<file path="config.mk">
export PLATFORM = asap7
export DESIGN_NAME = sram_port_arbiter_flat
export DESIGN_NICKNAME = d
export VERILOG_FILES = /design/src/rtl/sram_arb_pkg.sv /design/src/rtl/sram_port_arbiter_if.sv /design/src/rtl/sram_port_arbiter_rr_pick.sv /design/src/rtl/sram_port_arbiter.sv /design/src/flat_wrapper.sv
export SDC_FILE = /design/constraint.sdc
export NUM_CORES = 1
export LEC_CHECK = 0
export ABC_AREA = 1
export ABC_CLOCK_PERIOD_IN_PS = 952
export BUFFER_PORTS_ARGS = -buffer_cell BUFx2_ASAP7_75t_R
export CORE_AREA = 2.5 2.5 32.1 32.3
export CORNER = TC
export CTS_CLUSTER_SIZE = 24
export DETAILED_ROUTE_END_ITERATION = 16
export DIE_AREA = 0 0 34.6 34.8
export SYNTH_ARGS = -nofsm -noshare
export SYNTH_HDL_FRONTEND = slang
export SYNTH_SLANG_ARGS = --single-unit
</file>
<file path="constraint.sdc">
# times in ps, capacitances in fF
create_clock -name clock -period 952 [get_ports clock]
set_clock_uncertainty 20 [all_clocks]
set_input_delay 142.8 -clock clock [delete_from_list [all_inputs] [get_ports clock]]
set_output_delay 142.8 -clock clock [all_outputs]
set_load 0.5 [all_outputs]
</file>
<file path="src/rtl/sram_arb_pkg.sv">
// Shared types and default bus widths for the SRAM port arbiter and the
// pipeline blocks around it.
package sram_arb_pkg;

    localparam int ADDR_W = 16;
    localparam int DATA_W = 128;

    typedef enum logic {
        READ  = 1'b0,
        WRITE = 1'b1
    } sram_op_t;

    typedef enum logic {
        IDLE   = 1'b0,
        LOCKED = 1'b1
    } arb_state_t;

    function automatic int unsigned wrap_inc(int unsigned idx, int unsigned n);
        return (idx + 32'd1 >= n) ? 32'd0 : idx + 32'd1;
    endfunction

endpackage

</file>
<file path="src/rtl/sram_port_arbiter_if.sv">
// Requester-side bus and SRAM-side bus of the port arbiter.
interface sram_port_arbiter_if #(
    parameter int NUM_REQ = 4,
    parameter int ADDR_W  = sram_arb_pkg::ADDR_W,
    parameter int DATA_W  = sram_arb_pkg::DATA_W
);
    logic [NUM_REQ-1:0]        req;
    logic [NUM_REQ-1:0]        we;
    logic [NUM_REQ-1:0]        lock;
    logic [NUM_REQ*ADDR_W-1:0] addr;
    logic [NUM_REQ*DATA_W-1:0] wdata;
    logic [NUM_REQ-1:0]        gnt;
    logic [NUM_REQ-1:0]        rvalid;
    logic [DATA_W-1:0]         rdata;
    logic                      busy;

    modport master (output req, we, lock, addr, wdata, input gnt, rvalid, rdata, busy);
    modport slave  (input req, we, lock, addr, wdata, output gnt, rvalid, rdata, busy);
endinterface

interface sram_mem_if #(
    parameter int ADDR_W = sram_arb_pkg::ADDR_W,
    parameter int DATA_W = sram_arb_pkg::DATA_W
);
    logic              mem_we;
    logic [ADDR_W-1:0] mem_waddr;
    logic [DATA_W-1:0] mem_wdata;
    logic [ADDR_W-1:0] mem_raddr;
    logic [DATA_W-1:0] mem_rdata;

    modport master (output mem_we, mem_waddr, mem_wdata, mem_raddr, input mem_rdata);
    modport slave  (input mem_we, mem_waddr, mem_wdata, mem_raddr, output mem_rdata);
endinterface

</file>
<file path="src/rtl/sram_port_arbiter_rr_pick.sv">
// Combinational round-robin picker: first requester at or after rr_ptr, wrapping.
module rr_pick #(
    parameter int  NUM_REQ = 4,
    localparam int PTR_W   = $clog2(NUM_REQ),
    localparam int CW      = PTR_W + 1
) (
    input  logic [NUM_REQ-1:0] req,
    input  logic [PTR_W-1:0]   rr_ptr,
    output logic [NUM_REQ-1:0] gnt,
    output logic [PTR_W-1:0]   winner,
    output logic               any
);
    logic [CW-1:0] cand;

    always_comb begin
        gnt    = '0;
        winner = '0;
        any    = 1'b0;
        cand   = '0;
        for (int k = 0; k < NUM_REQ; k++) begin
            cand = {1'b0, rr_ptr} + CW'(k);
            if (cand >= CW'(NUM_REQ)) begin
                cand = cand - CW'(NUM_REQ);
            end
            if (!any && req[cand[PTR_W-1:0]]) begin
                any                    = 1'b1;
                winner                 = cand[PTR_W-1:0];
                gnt[cand[PTR_W-1:0]]   = 1'b1;
            end
        end
    end

endmodule

</file>
<file path="src/rtl/sram_port_arbiter.sv">
// Shares one sram_2R1W write port and read port 1 between NUM_REQ requesters,
// one transfer per clock, with optional lock for bursts and pipelined read return.
//
//   state  | meaning
//   IDLE   | round-robin arbitration from rr_ptr
//   LOCKED | owner alone may transfer; a cycle without req[owner] releases
module sram_port_arbiter
    import sram_arb_pkg::*;
#(
    parameter int NUM_REQ      = 4,
    parameter int ADDR_W       = sram_arb_pkg::ADDR_W,
    parameter int DATA_W       = sram_arb_pkg::DATA_W,
    parameter int READ_LATENCY = 1
) (
    input  logic               clock,
    input  logic               rst,
    sram_port_arbiter_if.slave rq,
    sram_mem_if.master         mem
);
    localparam int PTR_W = $clog2(NUM_REQ);

    arb_state_t              state_q, state_d;
    logic [PTR_W-1:0]        rr_ptr_q, rr_ptr_d;
    logic [PTR_W-1:0]        owner_q, owner_d;
    logic [READ_LATENCY-1:0] pipe_vld_q, pipe_vld_d;
    logic [PTR_W-1:0]        pipe_id_q [READ_LATENCY];
    logic [PTR_W-1:0]        pipe_id_d [READ_LATENCY];
    logic [ADDR_W-1:0]       waddr_q, waddr_d;
    logic [DATA_W-1:0]       wdata_q, wdata_d;

    logic [NUM_REQ-1:0] pick_gnt, gnt;
    logic [PTR_W-1:0]   pick_idx, sel;
    logic               pick_any, xfer, wr, rd;
    sram_op_t           op;
    logic [ADDR_W-1:0]  sel_addr;
    logic [DATA_W-1:0]  sel_wdata;

    rr_pick #(.NUM_REQ(NUM_REQ)) u_pick (
        .req    (rq.req),
        .rr_ptr (rr_ptr_q),
        .gnt    (pick_gnt),
        .winner (pick_idx),
        .any    (pick_any)
    );

    always_comb begin
        sel  = pick_idx;
        gnt  = pick_gnt;
        xfer = pick_any;
        if (state_q == LOCKED) begin
            sel          = owner_q;
            gnt          = '0;
            gnt[owner_q] = rq.req[owner_q];
            xfer         = rq.req[owner_q];
        end
        if (rst) begin
            gnt  = '0;
            xfer = 1'b0;
        end
        op        = rq.we[sel] ? WRITE : READ;
        wr        = xfer && (op == WRITE);
        rd        = xfer && (op == READ);
        sel_addr  = rq.addr[int'(sel)*ADDR_W +: ADDR_W];
        sel_wdata = rq.wdata[int'(sel)*DATA_W +: DATA_W];
    end

    always_comb begin
        state_d    = state_q;
        owner_d    = owner_q;
        rr_ptr_d   = rr_ptr_q;
        waddr_d    = waddr_q;
        wdata_d    = wdata_q;
        pipe_vld_d = pipe_vld_q;
        pipe_id_d  = pipe_id_q;
        for (int s = READ_LATENCY - 1; s > 0; s--) begin
            pipe_vld_d[s] = pipe_vld_q[s-1];
            pipe_id_d[s]  = pipe_id_q[s-1];
        end
        pipe_vld_d[0] = rd;
        pipe_id_d[0]  = sel;

        if (xfer) begin
            rr_ptr_d = PTR_W'(wrap_inc(32'(sel), NUM_REQ));
            if (rq.lock[sel]) begin
                state_d = LOCKED;
                owner_d = sel;
            end else begin
                state_d = IDLE;
            end
            if (wr) begin
                waddr_d = sel_addr;
                wdata_d = sel_wdata;
            end
        end else if (state_q == LOCKED) begin
            // owner let go of req: release without a transfer
            state_d  = IDLE;
            rr_ptr_d = PTR_W'(wrap_inc(32'(owner_q), NUM_REQ));
        end
    end

    always_comb begin
        rq.gnt        = gnt;
        rq.rdata      = mem.mem_rdata;
        rq.busy       = !rst && ((state_q == LOCKED) || (|pipe_vld_q));
        rq.rvalid     = '0;
        if (!rst && pipe_vld_q[READ_LATENCY-1]) begin
            rq.rvalid[pipe_id_q[READ_LATENCY-1]] = 1'b1;
        end
        mem.mem_we    = wr;
        mem.mem_waddr = wr ? sel_addr : waddr_q;
        mem.mem_wdata = wr ? sel_wdata : wdata_q;
        mem.mem_raddr = sel_addr;
    end

    always_ff @(posedge clock) begin
        if (rst) begin
            state_q    <= IDLE;
            rr_ptr_q   <= '0;
            owner_q    <= '0;
            pipe_vld_q <= '0;
            waddr_q    <= '0;
            wdata_q    <= '0;
        end else begin
            state_q    <= state_d;
            rr_ptr_q   <= rr_ptr_d;
            owner_q    <= owner_d;
            pipe_vld_q <= pipe_vld_d;
            waddr_q    <= waddr_d;
            wdata_q    <= wdata_d;
        end
        pipe_id_q <= pipe_id_d;
    end

endmodule

</file>
<file path="src/flat_wrapper.sv">
// flat-port wrapper written by rule: the top's interface ports become plain ports
module sram_port_arbiter_flat import sram_arb_pkg::*;
#(
    parameter int NUM_REQ      = 4,
    parameter int ADDR_W       = sram_arb_pkg::ADDR_W,
    parameter int DATA_W       = sram_arb_pkg::DATA_W,
    parameter int READ_LATENCY = 1
)
  (clock, rst, rq_req, rq_we, rq_lock, rq_addr, rq_wdata, rq_gnt, rq_rvalid, rq_rdata, rq_busy, mem_mem_we, mem_mem_waddr, mem_mem_wdata, mem_mem_raddr, mem_mem_rdata);
  sram_port_arbiter_if #(.NUM_REQ(NUM_REQ), .ADDR_W(ADDR_W), .DATA_W(DATA_W)) rq_i ();
  sram_mem_if #(.ADDR_W(ADDR_W), .DATA_W(DATA_W)) mem_i ();
  input  logic clock;
  input  logic rst;
  input wire logic [$bits(rq_i.req)-1:0] rq_req;
  input wire logic [$bits(rq_i.we)-1:0] rq_we;
  input wire logic [$bits(rq_i.lock)-1:0] rq_lock;
  input wire logic [$bits(rq_i.addr)-1:0] rq_addr;
  input wire logic [$bits(rq_i.wdata)-1:0] rq_wdata;
  output wire logic [$bits(rq_i.gnt)-1:0] rq_gnt;
  output wire logic [$bits(rq_i.rvalid)-1:0] rq_rvalid;
  output wire logic [$bits(rq_i.rdata)-1:0] rq_rdata;
  output wire logic [$bits(rq_i.busy)-1:0] rq_busy;
  output wire logic [$bits(mem_i.mem_we)-1:0] mem_mem_we;
  output wire logic [$bits(mem_i.mem_waddr)-1:0] mem_mem_waddr;
  output wire logic [$bits(mem_i.mem_wdata)-1:0] mem_mem_wdata;
  output wire logic [$bits(mem_i.mem_raddr)-1:0] mem_mem_raddr;
  input wire logic [$bits(mem_i.mem_rdata)-1:0] mem_mem_rdata;
  assign rq_i.req = rq_req;
  assign rq_i.we = rq_we;
  assign rq_i.lock = rq_lock;
  assign rq_i.addr = rq_addr;
  assign rq_i.wdata = rq_wdata;
  assign rq_gnt = rq_i.gnt;
  assign rq_rvalid = rq_i.rvalid;
  assign rq_rdata = rq_i.rdata;
  assign rq_busy = rq_i.busy;
  assign mem_mem_we = mem_i.mem_we;
  assign mem_mem_waddr = mem_i.mem_waddr;
  assign mem_mem_wdata = mem_i.mem_wdata;
  assign mem_mem_raddr = mem_i.mem_raddr;
  assign mem_i.mem_rdata = mem_mem_rdata;
  sram_port_arbiter #(.NUM_REQ(NUM_REQ), .ADDR_W(ADDR_W), .DATA_W(DATA_W), .READ_LATENCY(READ_LATENCY)) u_core (.clock(clock), .rst(rst), .rq(rq_i), .mem(mem_i));
endmodule
</file>
==> results of run 1 <==
[critical path, delay by kind of cell (launching register included)]
| family | cells | cell delay, ps |
|---|---|---|
| compound gates | 6 | 169 |
| buf+inv | 4 | 198 |
| flops | 1 | 87 |
| simple gates | 4 | 97 |
[area by class of cell]
cell class	count	area (sq um)
repair buffers	805	61.1
clock buffers	19	5.95
fillers	4361	587
multi-input cells	1442	153
clock inverters	13	2.76
inverters	175	7.65
well taps	273	7.96
flip-flops and latches	152	44.3
[cells in the mapped netlist, drive strengths merged]
cell | count | share of area (%)
AOI21 | 150 | 7.7
OR4 | 3 | 0.14
OAI22 | 138 | 8.9
OA211 | 2 | 0.10
NOR2 | 329 | 13
AND3 | 15 | 0.58
AOI211 | 3 | 0.23
NOR3 | 1 | 0.071
INV | 175 | 3.4
NAND3 | 3 | 0.21
BUF | 295 | 9.6
AOI221 | 2 | 0.18
OA21 | 7 | 0.32
XOR2 | 1 | 0.071
NAND2 | 318 | 12
DFFHQN | 152 | 20
AND2 | 2 | 0.077
OAI21 | 450 | 23
XNOR2 | 1 | 0.071
AND4 | 1 | 0.045
OR3 | 7 | 0.27
AO21 | 9 | 0.35
[registers in the layout (all words and copies together) (netlist names)]
register           count
u_core.owner_q         2
u_core.pipe_id_q       2
u_core.waddr_q        16
u_core.wdata_q       128
u_core.rr_ptr_q        2
u_core.pipe_vld_q      1
u_core.state_q         1
[path summary, 6_finish.rpt]
check                             startpoint  slack [ps]                              end  cells past startpoint
min          u_core.wdata_q[17]$_SDFFE_PP0P_          43  u_core.wdata_q[17]$_SDFFE_PP0P_                      3
min reg2reg  u_core.wdata_q[17]$_SDFFE_PP0P_          43  u_core.wdata_q[17]$_SDFFE_PP0P_                      3
max reg2reg  u_core.rr_ptr_q[1]$_SDFFE_PP0P_         250  u_core.wdata_q[74]$_SDFFE_PP0P_                     13
max          u_core.rr_ptr_q[1]$_SDFFE_PP0P_          28                mem_mem_wdata[84]                     14
[cells in the final DEF, fill, tap and decap left out, types with 3 or more instances in the layout]
cell type / Yosys / layout
BUFx2_ASAP7_75t_R: 273 / 758
OAI21x1_ASAP7_75t_R: 450 / 450
NOR2x1_ASAP7_75t_R: 329 / 329
NAND2x1_ASAP7_75t_R: 318 / 318
INVx1_ASAP7_75t_R: 175 / 175
DFFHQNx1_ASAP7_75t_R: 152 / 152
AOI21x1_ASAP7_75t_R: 150 / 150
OAI22x1_ASAP7_75t_R: 138 / 138
BUFx3_ASAP7_75t_R: 20 / 25
BUFx16f_ASAP7_75t_R: 0 / 16
AND3x1_ASAP7_75t_R: 15 / 15
BUFx6f_ASAP7_75t_R: 0 / 14
AO21x1_ASAP7_75t_R: 9 / 9
BUFx10_ASAP7_75t_R: 0 / 9
OR3x1_ASAP7_75t_R: 7 / 7
OA21x2_ASAP7_75t_R: 7 / 7
OR4x1_ASAP7_75t_R: 3 / 3
AOI211x1_ASAP7_75t_R: 3 / 3
NAND3x1_ASAP7_75t_R: 3 / 3
CKINVDCx5p33_ASAP7_75t_R: 0 / 3
INVx6_ASAP7_75t_R: 0 / 3
CKINVDCx6p67_ASAP7_75t_R: 0 / 3
[routing by layer]
metal / routed length (um) / part of all wire (%)
M5: 1310 / 14
M7: 0 / 0
M3: 3710 / 39
M6: 80 / 0.84
M4: 1370 / 14
M2: 3030 / 32
[cell families (layout without fill, tap and decap cells)]
| logic type | count (synthesis) | in the layout | share of synthesized area (%) |
|---|---|---|---|
| and+or+nand+nor | 679 | 679 | 26.4 |
| AOI/OAI and AO/OA | 761 | 761 | 40.9 |
| xor gates and xnor gates | 2 | 2 | 0.141 |
| DFF | 152 | 152 | 19.6 |
| buffers and inverters | 470 | 1012 | 13.0 |
[metrics by stage]
stage                     instance area [sq um]  worst slack [ps]  hold WS, ps  std cells
after CTS                                   283              92.1         43.3       2879
after global placement                      274               156         42.6       2847
final                                       283              27.9         42.8       2879
after floorplan                             227               327         42.0       2064
after global routing                        283              12.4         45.0       2879
after detailed placement                    274               150         43.2       2847
==> flow_summary.html, run 1 <==
<table>
<tr><th>Metric</th><th>Value</th></tr>
<tr><th colspan="2">Run status</th></tr>
<tr><td>Outcome</td><td>finished clean</td></tr>
<tr><th colspan="2">Logic synthesis</th></tr>
<tr><td>Number of warnings printed during yosys synthesis</td><td>1</td></tr>
<tr><td>Mean Syn Cell Area</td><td>0.110 sq um</td></tr>
<tr><td>Proportion of synthesized chip area in sequential cells</td><td>19.6%</td></tr>
<tr><td>Number of distinct library cell variants in the gate-level netlist after synthesis</td><td>25</td></tr>
<tr><td>Number of synthesized register bits</td><td>152</td></tr>
<tr><td>Synthesized instance count</td><td>2064</td></tr>
<tr><td>Net count after synthesis</td><td>2782</td></tr>
<tr><td>Cell area after technology mapping</td><td>227 sq um</td></tr>
<tr><th colspan="2">Finish</th></tr>
<tr><td>Antenna fix cells</td><td>0</td></tr>
<tr><td>Final Net Count</td><td>3311</td></tr>
<tr><td>Core utilization of the finished layout</td><td>32.5%</td></tr>
<tr><td>Ratio of cells with drive above 1 in the final layout</td><td>32.6%</td></tr>
<tr><td>Layout-stage area growth over the synthesis result</td><td>24.7%</td></tr>
<tr><th colspan="2">Die</th></tr>
<tr><td>Initial cell density of the core</td><td>26.1%</td></tr>
<tr><td>Horizontal extent of the die</td><td>34.6 um</td></tr>
<tr><td>Number of ports placed on the die boundary</td><td>1016</td></tr>
<tr><td># rows</td><td>109</td></tr>
<tr><td>Core footprint</td><td>869 sq um</td></tr>
<tr><td>Vertical die dimension</td><td>34.8 um</td></tr>
<tr><td>Overall die area</td><td>1200 sq um</td></tr>
<tr><th colspan="2">Detailed routing</th></tr>
<tr><td>Routed Antenna Nets</td><td>0</td></tr>
<tr><td>Detailed-route via count</td><td>20289</td></tr>
<tr><td>Final routed DRC violation total</td><td>0</td></tr>
<tr><td>Initial DRT Pass Iterations</td><td>4</td></tr>
<tr><td>Post-Route WL</td><td>9.49 mm</td></tr>
<tr><td>Routed vias/inst</td><td>7.05</td></tr>
<tr><td>Violation count after the first detailed-route iteration</td><td>259</td></tr>
<tr><td>Per-cell routed wire length</td><td>3.30 um</td></tr>
<tr><th colspan="2">GRT</th></tr>
<tr><td>M4 track demand over resource in global routing</td><td>6.23%</td></tr>
<tr><td>Global-route wire length before repair</td><td>13.0 mm</td></tr>
<tr><td>M2 Usage GRT</td><td>16.6%</td></tr>
<tr><td>M3 track demand over resource</td><td>15.1%</td></tr>
<tr><td>Gr busiest metal</td><td>M2</td></tr>
<tr><td>Global-route usage over all layers</td><td>9.14%</td></tr>
<tr><td>Aggregate global routing overflow</td><td>0</td></tr>
<tr><td>Maximum number of pins on one net before global-route repair</td><td>89</td></tr>
<tr><td>Vias in the first global route</td><td>19060</td></tr>
<tr><th colspan="2">Timing</th></tr>
<tr><td>Number of hold violations in the final report</td><td>0</td></tr>
<tr><td>Setup violations, final</td><td>0</td></tr>
<tr><td>Relative slew margins</td><td>8.43%</td></tr>
<tr><td>Number of pins exceeding their max-slew limit in the final report</td><td>0</td></tr>
<tr><td>Final critical-path share of the clock period</td><td>97.1%</td></tr>
<tr><td>Crit path time final</td><td>924 ps</td></tr>
<tr><td>Max Freq</td><td>1.08 GHz</td></tr>
<tr><td>Setup repair after global routing missed its margin</td><td>false</td></tr>
<tr><td>Setup TNS</td><td>0 ps</td></tr>
<tr><td>Least-Margin Pin Slew</td><td>293 ps</td></tr>
<tr><th colspan="2">Clocking</th></tr>
<tr><td>CTS tree</td><td>built</td></tr>
<tr><td>Post-CTS Setup Bufs</td><td>0</td></tr>
<tr><td>Skew-Pair Late Insertion Delay</td><td>101 ps</td></tr>
<tr><td>Clock-pin slew reported for the worst setup and hold paths after clock tree synthesis</td><td>16 ps</td></tr>
<tr><td>Bufs on Longest Clock Path</td><td>2</td></tr>
<tr><td>Count of cells resized by post-cts repair</td><td>0</td></tr>
<tr><td>CTS root buf</td><td>BUFx8_ASAP7_75t_R</td></tr>
<tr><td>Clock buffers created by TritonCTS</td><td>17</td></tr>
<tr><td>H-tree lvl count</td><td>4</td></tr>
<tr><td>Number of hold buffers added after cts</td><td>0</td></tr>
<tr><td>Count of clock tree sinks</td><td>152</td></tr>
<tr><th colspan="2">Placed design</th></tr>
<tr><td>Number of buffers added on ports</td><td>759</td></tr>
<tr><td>Dpl hpwl</td><td>7.99 mm</td></tr>
<tr><td>Final estimated routing congestion in global placement</td><td>0.603</td></tr>
<tr><th colspan="2">Setup path</th></tr>
<tr><td>Critical Path RT</td><td>789 ps</td></tr>
<tr><td>Critical path fanouts, max</td><td>56</td></tr>
<tr><td>Launching element type of the critical path</td><td>flip-flop</td></tr>
<tr><td>Cell at the slowest stage of the critical path</td><td>DFFHQNx1_ASAP7_75t_R</td></tr>
<tr><td>Element type at the critical path end</td><td>primary output</td></tr>
<tr><td>List of cells traversed by the critical path</td><td>INVx1, OAI21x1, AOI21x1, NOR2x1, AOI21x1, AOI21x1, AOI21x1, BUFx10, BUFx6f, NOR2x1, OAI22x1, NAND2x1, NAND2x1, BUFx2</td></tr>
<tr><td>Cell seen most often among critical-path stages</td><td>AOI21x1_ASAP7_75t_R</td></tr>
<tr><td>Critical path type</td><td>reg2out</td></tr>
<tr><td>Delay of the slowest cell on the worst path</td><td>87 ps</td></tr>
<tr><td>Data arrival, critical path</td><td>761 ps</td></tr>
<tr><th colspan="2">Flow run</th></tr>
<tr><td>Number of maximum-capacitance violations</td><td>0</td></tr>
<tr><th colspan="2">Hold path</th></tr>
<tr><td>Worst hold-check path type</td><td>reg2reg</td></tr>
</table>
Power of run 1 is left out: the tool's default activity adds up to more than one toggle a clock period on the data nets, which glitch-free logic cannot reach.
==> run 2: changes to the inputs <==
Settings changed: BUFFER_PORTS_ARGS -buffer_cell BUFx2_ASAP7_75t_R to -buffer_cell BUFx4_ASAP7_75t_R.
==> run 2 against run 1 <==
Effect of this change:
- wire length rose by 2.8%
- via count fell by 1.2%
- cell count barely moved
- sequential cell count did not move
- maximum frequency rose by 1.5%
- die area did not move
- non-clock buffer count fell by 1
- first-iteration DRC count fell by 17%
- register-to-register slack improved by 25 ps
- setup slack improved by 14 ps
- the run now ends with max-slew violations unresolved
==> flow_summary.html, run 2 (synthesis gave the netlist of run 1 again) <==
<table>
<tr><th>Metric</th><th>Value</th></tr>
<tr><th colspan="2">Timing</th></tr>
<tr><td>Least-Margin Pin Slew</td><td>329 ps (was 293 ps)</td></tr>
<tr><td>Number of hold violations in the final report</td><td>0 (unchanged)</td></tr>
<tr><td>Crit path time final</td><td>910 ps (was 924 ps)</td></tr>
<tr><td>Number of pins exceeding their max-slew limit in the final report</td><td>18 (was 0)</td></tr>
<tr><td>Setup repair after global routing missed its margin</td><td>false (unchanged)</td></tr>
<tr><td>Final critical-path share of the clock period</td><td>95.6% (was 97.1%)</td></tr>
<tr><td>Setup violations, final</td><td>0 (unchanged)</td></tr>
<tr><td>Max Freq</td><td>1.10 GHz (was 1.08 GHz)</td></tr>
<tr><td>Relative slew margins</td><td>-2.84% (was 8.43%)</td></tr>
<tr><td>Setup TNS</td><td>0 ps (unchanged)</td></tr>
<tr><th colspan="2">Setup path</th></tr>
<tr><td>Delay of the slowest cell on the worst path</td><td>86 ps (was 87 ps)</td></tr>
<tr><td>Flop-to-flop setup slack</td><td>275 ps (was 250 ps)</td></tr>
<tr><td>Critical Path RT</td><td>789 ps (about the same)</td></tr>
<tr><td>Critical path fanouts, max</td><td>72 (was 56)</td></tr>
<tr><td>List of cells traversed by the critical path</td><td>INVx1, OAI21x1, AOI21x1, NOR2x1, AOI21x1, AOI21x1, AOI21x1, BUFx10, BUFx6f, NOR2x1, OAI22x1, NAND2x1, NAND2x1, BUFx4 (was INVx1, OAI21x1, AOI21x1, NOR2x1, AOI21x1, AOI21x1, AOI21x1, BUFx10, BUFx6f, NOR2x1, OAI22x1, NAND2x1, NAND2x1, BUFx2)</td></tr>
<tr><td>Critical path type</td><td>reg2out (unchanged)</td></tr>
<tr><td>Element type at the critical path end</td><td>primary output (unchanged)</td></tr>
<tr><td>Cell seen most often among critical-path stages</td><td>AOI21x1_ASAP7_75t_R (unchanged)</td></tr>
<tr><td>Data arrival, critical path</td><td>747 ps (was 761 ps)</td></tr>
<tr><td>Cell at the slowest stage of the critical path</td><td>DFFHQNx1_ASAP7_75t_R (unchanged)</td></tr>
<tr><td>Launching element type of the critical path</td><td>flip-flop (unchanged)</td></tr>
<tr><th colspan="2">GRT</th></tr>
<tr><td>Vias in the first global route</td><td>18715 (was 19060)</td></tr>
<tr><td>Maximum number of pins on one net before global-route repair</td><td>85 (was 89)</td></tr>
<tr><td>Gr busiest metal</td><td>M2 (unchanged)</td></tr>
<tr><td>Global-route usage over all layers</td><td>9.43% (was 9.14%)</td></tr>
<tr><td>Aggregate global routing overflow</td><td>0 (unchanged)</td></tr>
<tr><td>M4 track demand over resource in global routing</td><td>7.22% (was 6.23%)</td></tr>
<tr><td>M3 track demand over resource</td><td>15.0% (was 15.1%)</td></tr>
<tr><td>M2 Usage GRT</td><td>16.6% (about the same)</td></tr>
<tr><td>Global-route wire length before repair</td><td>13.3 mm (was 13.0 mm)</td></tr>
<tr><th colspan="2">Die</th></tr>
<tr><td>Horizontal extent of the die</td><td>34.6 um (unchanged)</td></tr>
<tr><td>Vertical die dimension</td><td>34.8 um (unchanged)</td></tr>
<tr><td># rows</td><td>109 (unchanged)</td></tr>
<tr><td>Number of ports placed on the die boundary</td><td>1016 (unchanged)</td></tr>
<tr><td>Core footprint</td><td>869 sq um (unchanged)</td></tr>
<tr><td>Initial cell density of the core</td><td>26.1% (unchanged)</td></tr>
<tr><td>Overall die area</td><td>1200 sq um (unchanged)</td></tr>
<tr><th colspan="2">Finish</th></tr>
<tr><td>Most common cell after layout, fill and taps aside</td><td>BUFx4_ASAP7_75t_R (was BUFx2_ASAP7_75t_R)</td></tr>
<tr><td>Registers with the most flip-flops</td><td>u_core.wdata_q: 128 flops, u_core.waddr_q: 16 flops (unchanged)</td></tr>
<tr><td>Ratio of cells with drive above 1 in the final layout</td><td>32.6% (about the same)</td></tr>
<tr><td>Layout-stage area growth over the synthesis result</td><td>34.6% (was 24.7%)</td></tr>
<tr><td>Number of fill cells in the layout</td><td>4356 (was 4361)</td></tr>
<tr><td>Antenna fix cells</td><td>0 (unchanged)</td></tr>
<tr><td>Storage element area</td><td>44.3 sq um (unchanged)</td></tr>
<tr><td>Core utilization of the finished layout</td><td>35.1% (was 32.5%)</td></tr>
<tr><td>Flip-flop count of the largest register, all copies and words added</td><td>128 (unchanged)</td></tr>
<tr><td>Register with the most flip-flops</td><td>u_core.wdata_q (unchanged)</td></tr>
<tr><td>Final cell count without fillers</td><td>2878 (was 2879)</td></tr>
<tr><td>Commonest cells after routing, fill and taps aside</td><td>BUFx4_ASAP7_75t_R, OAI21x1_ASAP7_75t_R, NOR2x1_ASAP7_75t_R (was BUFx2_ASAP7_75t_R, OAI21x1_ASAP7_75t_R, NOR2x1_ASAP7_75t_R)</td></tr>
<tr><td>Final Net Count</td><td>3310 (was 3311)</td></tr>
<tr><td>Multi-input gate area</td><td>153 sq um (unchanged)</td></tr>
<tr><th colspan="2">Clocking</th></tr>
<tr><td>Skew-Pair Late Insertion Delay</td><td>86 ps (was 101 ps)</td></tr>
<tr><td>H-tree lvl count</td><td>4 (unchanged)</td></tr>
<tr><td>Post-CTS Setup Bufs</td><td>0 (unchanged)</td></tr>
<tr><td>Count of cells resized by post-cts repair</td><td>0 (unchanged)</td></tr>
<tr><td>Clock-pin slew reported for the worst setup and hold paths after clock tree synthesis</td><td>15 ps (was 16 ps)</td></tr>
<tr><td>Count of clock tree sinks</td><td>152 (unchanged)</td></tr>
<tr><td>Clock buffers created by TritonCTS</td><td>17 (unchanged)</td></tr>
<tr><td>CTS tree</td><td>built (unchanged)</td></tr>
<tr><td>Bufs on Longest Clock Path</td><td>2 (unchanged)</td></tr>
<tr><td>CTS root buf</td><td>BUFx8_ASAP7_75t_R (unchanged)</td></tr>
<tr><td>Number of hold buffers added after cts</td><td>0 (unchanged)</td></tr>
<tr><th colspan="2">Flow run</th></tr>
<tr><td>Number of maximum-capacitance violations</td><td>0 (unchanged)</td></tr>
<tr><th colspan="2">Detailed routing</th></tr>
<tr><td>Routed vias/inst</td><td>6.97 (was 7.05)</td></tr>
<tr><td>Final routed DRC violation total</td><td>0 (unchanged)</td></tr>
<tr><td>Initial DRT Pass Iterations</td><td>4 (unchanged)</td></tr>
<tr><td>Violation count after the first detailed-route iteration</td><td>215 (was 259)</td></tr>
<tr><td>Per-cell routed wire length</td><td>3.39 um (was 3.30 um)</td></tr>
<tr><td>Detailed-route via count</td><td>20051 (was 20289)</td></tr>
<tr><td>Routed Antenna Nets</td><td>0 (unchanged)</td></tr>
<tr><td>Post-Route WL</td><td>9.76 mm (was 9.49 mm)</td></tr>
<tr><th colspan="2">Hold path</th></tr>
<tr><td>Worst hold-check path type</td><td>reg2reg (unchanged)</td></tr>
<tr><th colspan="2">Placed design</th></tr>
<tr><td>Final estimated routing congestion in global placement</td><td>0.599 (was 0.603)</td></tr>
<tr><td>Dpl hpwl</td><td>8.16 mm (was 7.99 mm)</td></tr>
<tr><td>Placed cell count</td><td>2843 (was 2847)</td></tr>
<tr><td>Number of buffers added on ports</td><td>759 (unchanged)</td></tr>
<tr><th colspan="2">Run status</th></tr>
<tr><td>Outcome</td><td>finished with violations (was finished clean)</td></tr>
<tr><td>Failing checks</td><td>max-slew violations</td></tr>
</table>
-- run 2: cell count changes in the layout (fill, tap and decap cells not counted), moves of 2 or more --
cell | before | now
CKINVDCx6p67_ASAP7_75t_R | 3 | 1
BUFx4_ASAP7_75t_R | 0 | 758
BUFx24_ASAP7_75t_R | 1 | 7
BUFx2_ASAP7_75t_R | 758 | 2
CKINVDCx5p33_ASAP7_75t_R | 3 | 0
BUFx3_ASAP7_75t_R | 25 | 23
-- run 2: final timing paths --
kind	startpoint	cells after the start	to
worst max-delay path	u_core.rr_ptr_q[1]$_SDFFE_PP0P_	14	mem_mem_wdata[45]
worst max register to register	u_core.rr_ptr_q[1]$_SDFFE_PP0P_	13	u_core.wdata_q[45]$_SDFFE_PP0P_
worst min-delay path	u_core.wdata_q[91]$_SDFFE_PP0P_	3	u_core.wdata_q[91]$_SDFFE_PP0P_
worst min register to register	u_core.wdata_q[91]$_SDFFE_PP0P_	3	u_core.wdata_q[91]$_SDFFE_PP0P_
-- run 2: through the flow --
step | cell area (sq um) | hold WS (ps) | worst slack (ps)
finish | 305 | 42.8 | 41.9
global route | 305 | 44.8 | 28.6
CTS | 304 | 43.2 | 85.4
detailed placement | 295 | 43.1 | 138
global placement | 295 | 42.6 | 145
floorplan | 227 | 42.0 | 327
-- run 2: worst max-delay path, delay by kind of cell (launching register included) --
kind            cells  cell delay [ps]
simple gates        4               98
compound gates      6              147
buf+inv             4              215
flops               1               86
-- run 2: area by class of cell --
type                    count  area share [%]
repair buffers            804            27.5
clock buffers              24            2.43
clock inverters             8           0.330
inverters                 175            2.51
flip-flops and latches    152            14.5
multi-input cells        1442            50.1
well taps                 273            2.61
-- run 2: per-layer routing --
metal | wire length [um] | vias up
M1 | - | 7731
M4 | 1490 | 699
M2 | 3050 | 10179
M3 | 3690 | 1332
M5 | 1450 | 106
M6 | 80 | 4
M7 | 0 | -
Power of run 2 is left out for the same reason.
==> run 3: changes to the inputs <==
Settings changed: ABC_CLOCK_PERIOD_IN_PS 952 to 1080, CTS_CLUSTER_SIZE 24 to 20.
Clock period 952 ps to 1080 ps, I/O delays scaled along.
==> run 3 against run 2 <==
Effect of this change:
- die area unchanged
- worst hold slack better by 0.12 ps
- non-clock buffer count down 8
- the flow now finishes without violations
- design area down 0.78%
- critical path depth up 3
- critical path type unchanged
- sequential share of layout area up 0.11 points
- wire length about the same
- critical endpoint is now mem_mem_wdata[42]
- sequential cell count unchanged
==> flow_summary.html, run 3 (synthesis gave the netlist of run 1 again) <==
<table>
<tr><th>Metric</th><th>Value</th></tr>
<tr><th colspan="2">Clocking</th></tr>
<tr><td>H-tree lvl count</td><td>4 (unchanged)</td></tr>
<tr><td>Bufs on Longest Clock Path</td><td>2 (unchanged)</td></tr>
<tr><td>Post-CTS Setup Bufs</td><td>0 (unchanged)</td></tr>
<tr><td>Count of cells resized by post-cts repair</td><td>0 (unchanged)</td></tr>
<tr><td>CTS tree</td><td>built (unchanged)</td></tr>
<tr><td>Clock buffers created by TritonCTS</td><td>17 (unchanged)</td></tr>
<tr><td>Clock-pin slew reported for the worst setup and hold paths after clock tree synthesis</td><td>15 ps (about the same)</td></tr>
<tr><td>Number of hold buffers added after cts</td><td>0 (unchanged)</td></tr>
<tr><td>CTS root buf</td><td>BUFx8_ASAP7_75t_R (unchanged)</td></tr>
<tr><td>Count of clock tree sinks</td><td>152 (unchanged)</td></tr>
<tr><td>Skew-Pair Late Insertion Delay</td><td>88 ps (was 86 ps)</td></tr>
<tr><th colspan="2">Finish</th></tr>
<tr><td>Commonest cells after routing, fill and taps aside</td><td>BUFx4_ASAP7_75t_R, OAI21x1_ASAP7_75t_R, NOR2x1_ASAP7_75t_R (unchanged)</td></tr>
<tr><td>Ratio of cells with drive above 1 in the final layout</td><td>32.4% (was 32.6%)</td></tr>
<tr><td>Register with the most flip-flops</td><td>u_core.wdata_q (unchanged)</td></tr>
<tr><td>Most common cell after layout, fill and taps aside</td><td>BUFx4_ASAP7_75t_R (unchanged)</td></tr>
<tr><td>Flip-flop count of the largest register, all copies and words added</td><td>128 (unchanged)</td></tr>
<tr><td>Antenna fix cells</td><td>0 (unchanged)</td></tr>
<tr><td>Final Net Count</td><td>3302 (was 3310)</td></tr>
<tr><td>Final cell count without fillers</td><td>2870 (was 2878)</td></tr>
<tr><td>Layout-stage area growth over the synthesis result</td><td>33.6% (was 34.6%)</td></tr>
<tr><td>Multi-input gate area</td><td>153 sq um (unchanged)</td></tr>
<tr><td>Storage element area</td><td>44.3 sq um (unchanged)</td></tr>
<tr><td>Number of fill cells in the layout</td><td>4324 (was 4356)</td></tr>
<tr><td>Registers with the most flip-flops</td><td>u_core.wdata_q: 128 flops, u_core.waddr_q: 16 flops (unchanged)</td></tr>
<tr><th colspan="2">Setup path</th></tr>
<tr><td>List of cells traversed by the critical path</td><td>BUFx3, INVx1, NOR2x1, NOR2x1, NAND2x1, NAND2x1, INVx1, NOR2x1, OAI21x1, OAI21x1, BUFx10, BUFx10, NOR2x1, OAI22x1, NAND2x1, NAND2x1, BUFx4 (was INVx1, OAI21x1, AOI21x1, NOR2x1, AOI21x1, AOI21x1, AOI21x1, BUFx10, BUFx6f, NOR2x1, OAI22x1, NAND2x1, NAND2x1, BUFx4)</td></tr>
<tr><td>Worst Reg-to-Reg Cells</td><td>16 (was 13)</td></tr>
<tr><td>Critical Path RT</td><td>898 ps (was 789 ps)</td></tr>
<tr><td>Count of buffer and inverter cells on the critical path</td><td>6 (was 4)</td></tr>
<tr><td>Delay of the slowest cell on the worst path</td><td>73 ps (was 86 ps)</td></tr>
<tr><td>CP Capture Point</td><td>mem_mem_wdata[42] (was mem_mem_wdata[45])</td></tr>
<tr><td>Element type at the critical path end</td><td>primary output (unchanged)</td></tr>
<tr><td>Launch instance of the worst register-to-register path</td><td>u_core.rr_ptr_q[0]$_SDFFE_PP0P_ (was u_core.rr_ptr_q[1]$_SDFFE_PP0P_)</td></tr>
<tr><td>Number of gates on the worst path with buffers counted</td><td>17 (was 14)</td></tr>
<tr><td>Data arrival, critical path</td><td>794 ps (was 747 ps)</td></tr>
<tr><td>Launching element type of the critical path</td><td>flip-flop (unchanged)</td></tr>
<tr><td>Crit path launch</td><td>u_core.rr_ptr_q[0]$_SDFFE_PP0P_ (was u_core.rr_ptr_q[1]$_SDFFE_PP0P_)</td></tr>
<tr><td>Critical path fanouts, max</td><td>72 (unchanged)</td></tr>
<tr><td>Critical path type</td><td>reg2out (unchanged)</td></tr>
<tr><td>Flop-to-flop setup slack</td><td>354 ps (was 275 ps)</td></tr>
<tr><td>Cell at the slowest stage of the critical path</td><td>INVx1_ASAP7_75t_R (was DFFHQNx1_ASAP7_75t_R)</td></tr>
<tr><td>Delay-heaviest family, CP</td><td>buffers and inverters (unchanged)</td></tr>
<tr><td>Worst reg2reg path endpoint</td><td>u_core.wdata_q[42]$_SDFFE_PP0P_ (was u_core.wdata_q[45]$_SDFFE_PP0P_)</td></tr>
<tr><th colspan="2">Detailed routing</th></tr>
<tr><td>Final routed DRC violation total</td><td>0 (unchanged)</td></tr>
<tr><td>Routed length on M4</td><td>1.45 mm (was 1.49 mm)</td></tr>
<tr><td>Length of routed M3 wiring</td><td>3.62 mm (was 3.69 mm)</td></tr>
<tr><td>Routed Antenna Nets</td><td>0 (unchanged)</td></tr>
<tr><td>Post-route M2 wirelength</td><td>3.10 mm (was 3.05 mm)</td></tr>
<tr><td>Violation count after the first detailed-route iteration</td><td>260 (was 215)</td></tr>
<tr><td>Initial DRT Pass Iterations</td><td>4 (unchanged)</td></tr>
<tr><td>Post-Route WL</td><td>9.75 mm (was 9.76 mm)</td></tr>
<tr><td>Detailed-route via count</td><td>20391 (was 20051)</td></tr>
<tr><td>Routed vias/inst</td><td>7.10 (was 6.97)</td></tr>
<tr><td>Per-cell routed wire length</td><td>3.40 um (was 3.39 um)</td></tr>
<tr><th colspan="2">Die</th></tr>
<tr><td>Core footprint</td><td>869 sq um (unchanged)</td></tr>
<tr><td>Overall die area</td><td>1200 sq um (unchanged)</td></tr>
<tr><td>Horizontal extent of the die</td><td>34.6 um (unchanged)</td></tr>
<tr><td># rows</td><td>109 (unchanged)</td></tr>
<tr><td>Number of ports placed on the die boundary</td><td>1016 (unchanged)</td></tr>
<tr><td>Vertical die dimension</td><td>34.8 um (unchanged)</td></tr>
<tr><td>Initial cell density of the core</td><td>26.1% (unchanged)</td></tr>
<tr><th colspan="2">Hold path</th></tr>
<tr><td>Worst hold-check path type</td><td>reg2reg (unchanged)</td></tr>
<tr><td>Hold Path Stages</td><td>3 (unchanged)</td></tr>
<tr><th colspan="2">Timing</th></tr>
<tr><td>Max Freq</td><td>1.02 GHz</td></tr>
<tr><td>Least-Margin Pin Slew</td><td>303 ps (was 329 ps)</td></tr>
<tr><td>Setup TNS</td><td>0 ps (unchanged)</td></tr>
<tr><td>Relative slew margins</td><td>5.40% (was -2.84%)</td></tr>
<tr><td>Number of pins exceeding their max-slew limit in the final report</td><td>0 (was 18)</td></tr>
<tr><td>Number of hold violations in the final report</td><td>0 (unchanged)</td></tr>
<tr><td>Final critical-path share of the clock period</td><td>90.4%</td></tr>
<tr><td>Setup repair after global routing missed its margin</td><td>false (unchanged)</td></tr>
<tr><td>Crit path time final</td><td>976 ps</td></tr>
<tr><td>Hold_ws</td><td>42.9 ps (was 42.8 ps)</td></tr>
<tr><td>Setup violations, final</td><td>0 (unchanged)</td></tr>
<tr><th colspan="2">Placed design</th></tr>
<tr><td>Final estimated routing congestion in global placement</td><td>0.594 (was 0.599)</td></tr>
<tr><td>Dpl hpwl</td><td>8.14 mm (was 8.16 mm)</td></tr>
<tr><td>Number of buffers added on ports</td><td>759 (unchanged)</td></tr>
<tr><td>Placed cell count</td><td>2838 (was 2843)</td></tr>
<tr><th colspan="2">Flow run</th></tr>
<tr><td>Number of maximum-capacitance violations</td><td>0 (unchanged)</td></tr>
<tr><th colspan="2">GRT</th></tr>
<tr><td>Aggregate global routing overflow</td><td>0 (unchanged)</td></tr>
<tr><td>Vias in the first global route</td><td>18831 (was 18715)</td></tr>
<tr><td>Global-route wire length before repair</td><td>13.4 mm (was 13.3 mm)</td></tr>
<tr><td>Global-route usage over all layers</td><td>9.50% (was 9.43%)</td></tr>
<tr><td>Maximum number of pins on one net before global-route repair</td><td>80 (was 85)</td></tr>
<tr><th colspan="2">Run status</th></tr>
<tr><td>Outcome</td><td>finished clean (was finished with violations)</td></tr>
</table>
-- run 3: cell types whose count changed in the layout (fill, tap and decap cells not counted), sizes merged --
cell  before  now
BUF      828  818
INV      182  184
-- run 3: cell type report --
cell class | instances | area share, %
Clock buffer | 22 | 2.23
Clock inverter | 10 | 0.376
Inverter | 175 | 2.53
Multi-Input combinational cell | 1442 | 50.5
Sequential cell | 152 | 14.6
Tap cell | 273 | 2.63
Timing Repair Buffer | 796 | 27.1
-- run 3: worst min-delay path: stages, from the launching register on --
cell                  delay [ps]
DFFHQNx1_ASAP7_75t_R          48
INVx1_ASAP7_75t_R              9
OAI21x1_ASAP7_75t_R            9
AOI21x1_ASAP7_75t_R            9
-- run 3: metal layers --
metal  vias up  global-route usage, %  share of wire [%]
M1        7715                      -                  -
M5         106                   8.69                 15
M4         706                   6.85                 15
M3        1420                   14.7                 37
M6           4                  0.747               0.82
M2       10440                   17.3                 32
M7           -                      0              0.031
-- run 3: worst min-delay path by stage --
stage                                          from                              end  slack [ps]
floorplan            u_core.waddr_q[0]$_SDFFE_PP0P_   u_core.waddr_q[0]$_SDFFE_PP0P_          42
global placement    u_core.wdata_q[90]$_SDFFE_PP0P_  u_core.wdata_q[90]$_SDFFE_PP0P_          43
detailed placement  u_core.wdata_q[16]$_SDFFE_PP0P_  u_core.wdata_q[16]$_SDFFE_PP0P_          43
CTS                 u_core.waddr_q[11]$_SDFFE_PP0P_  u_core.waddr_q[11]$_SDFFE_PP0P_          43
global route        u_core.wdata_q[39]$_SDFFE_PP0P_  u_core.wdata_q[39]$_SDFFE_PP0P_          45
finish               u_core.wdata_q[2]$_SDFFE_PP0P_   u_core.wdata_q[2]$_SDFFE_PP0P_          43
-- run 3: through the flow --
step           utilization [%]  setup WS (ps)  cell area (sq um)
6_report                  34.8            104                303
3_3_place_gp              33.9            210                295
5_1_grt                   34.8           69.6                303
4_1_cts                   34.8            116                303
3_5_place_dp              33.9            206                295
2_1_floorplan                -            417                227
Power of run 3 is left out for the same reason.
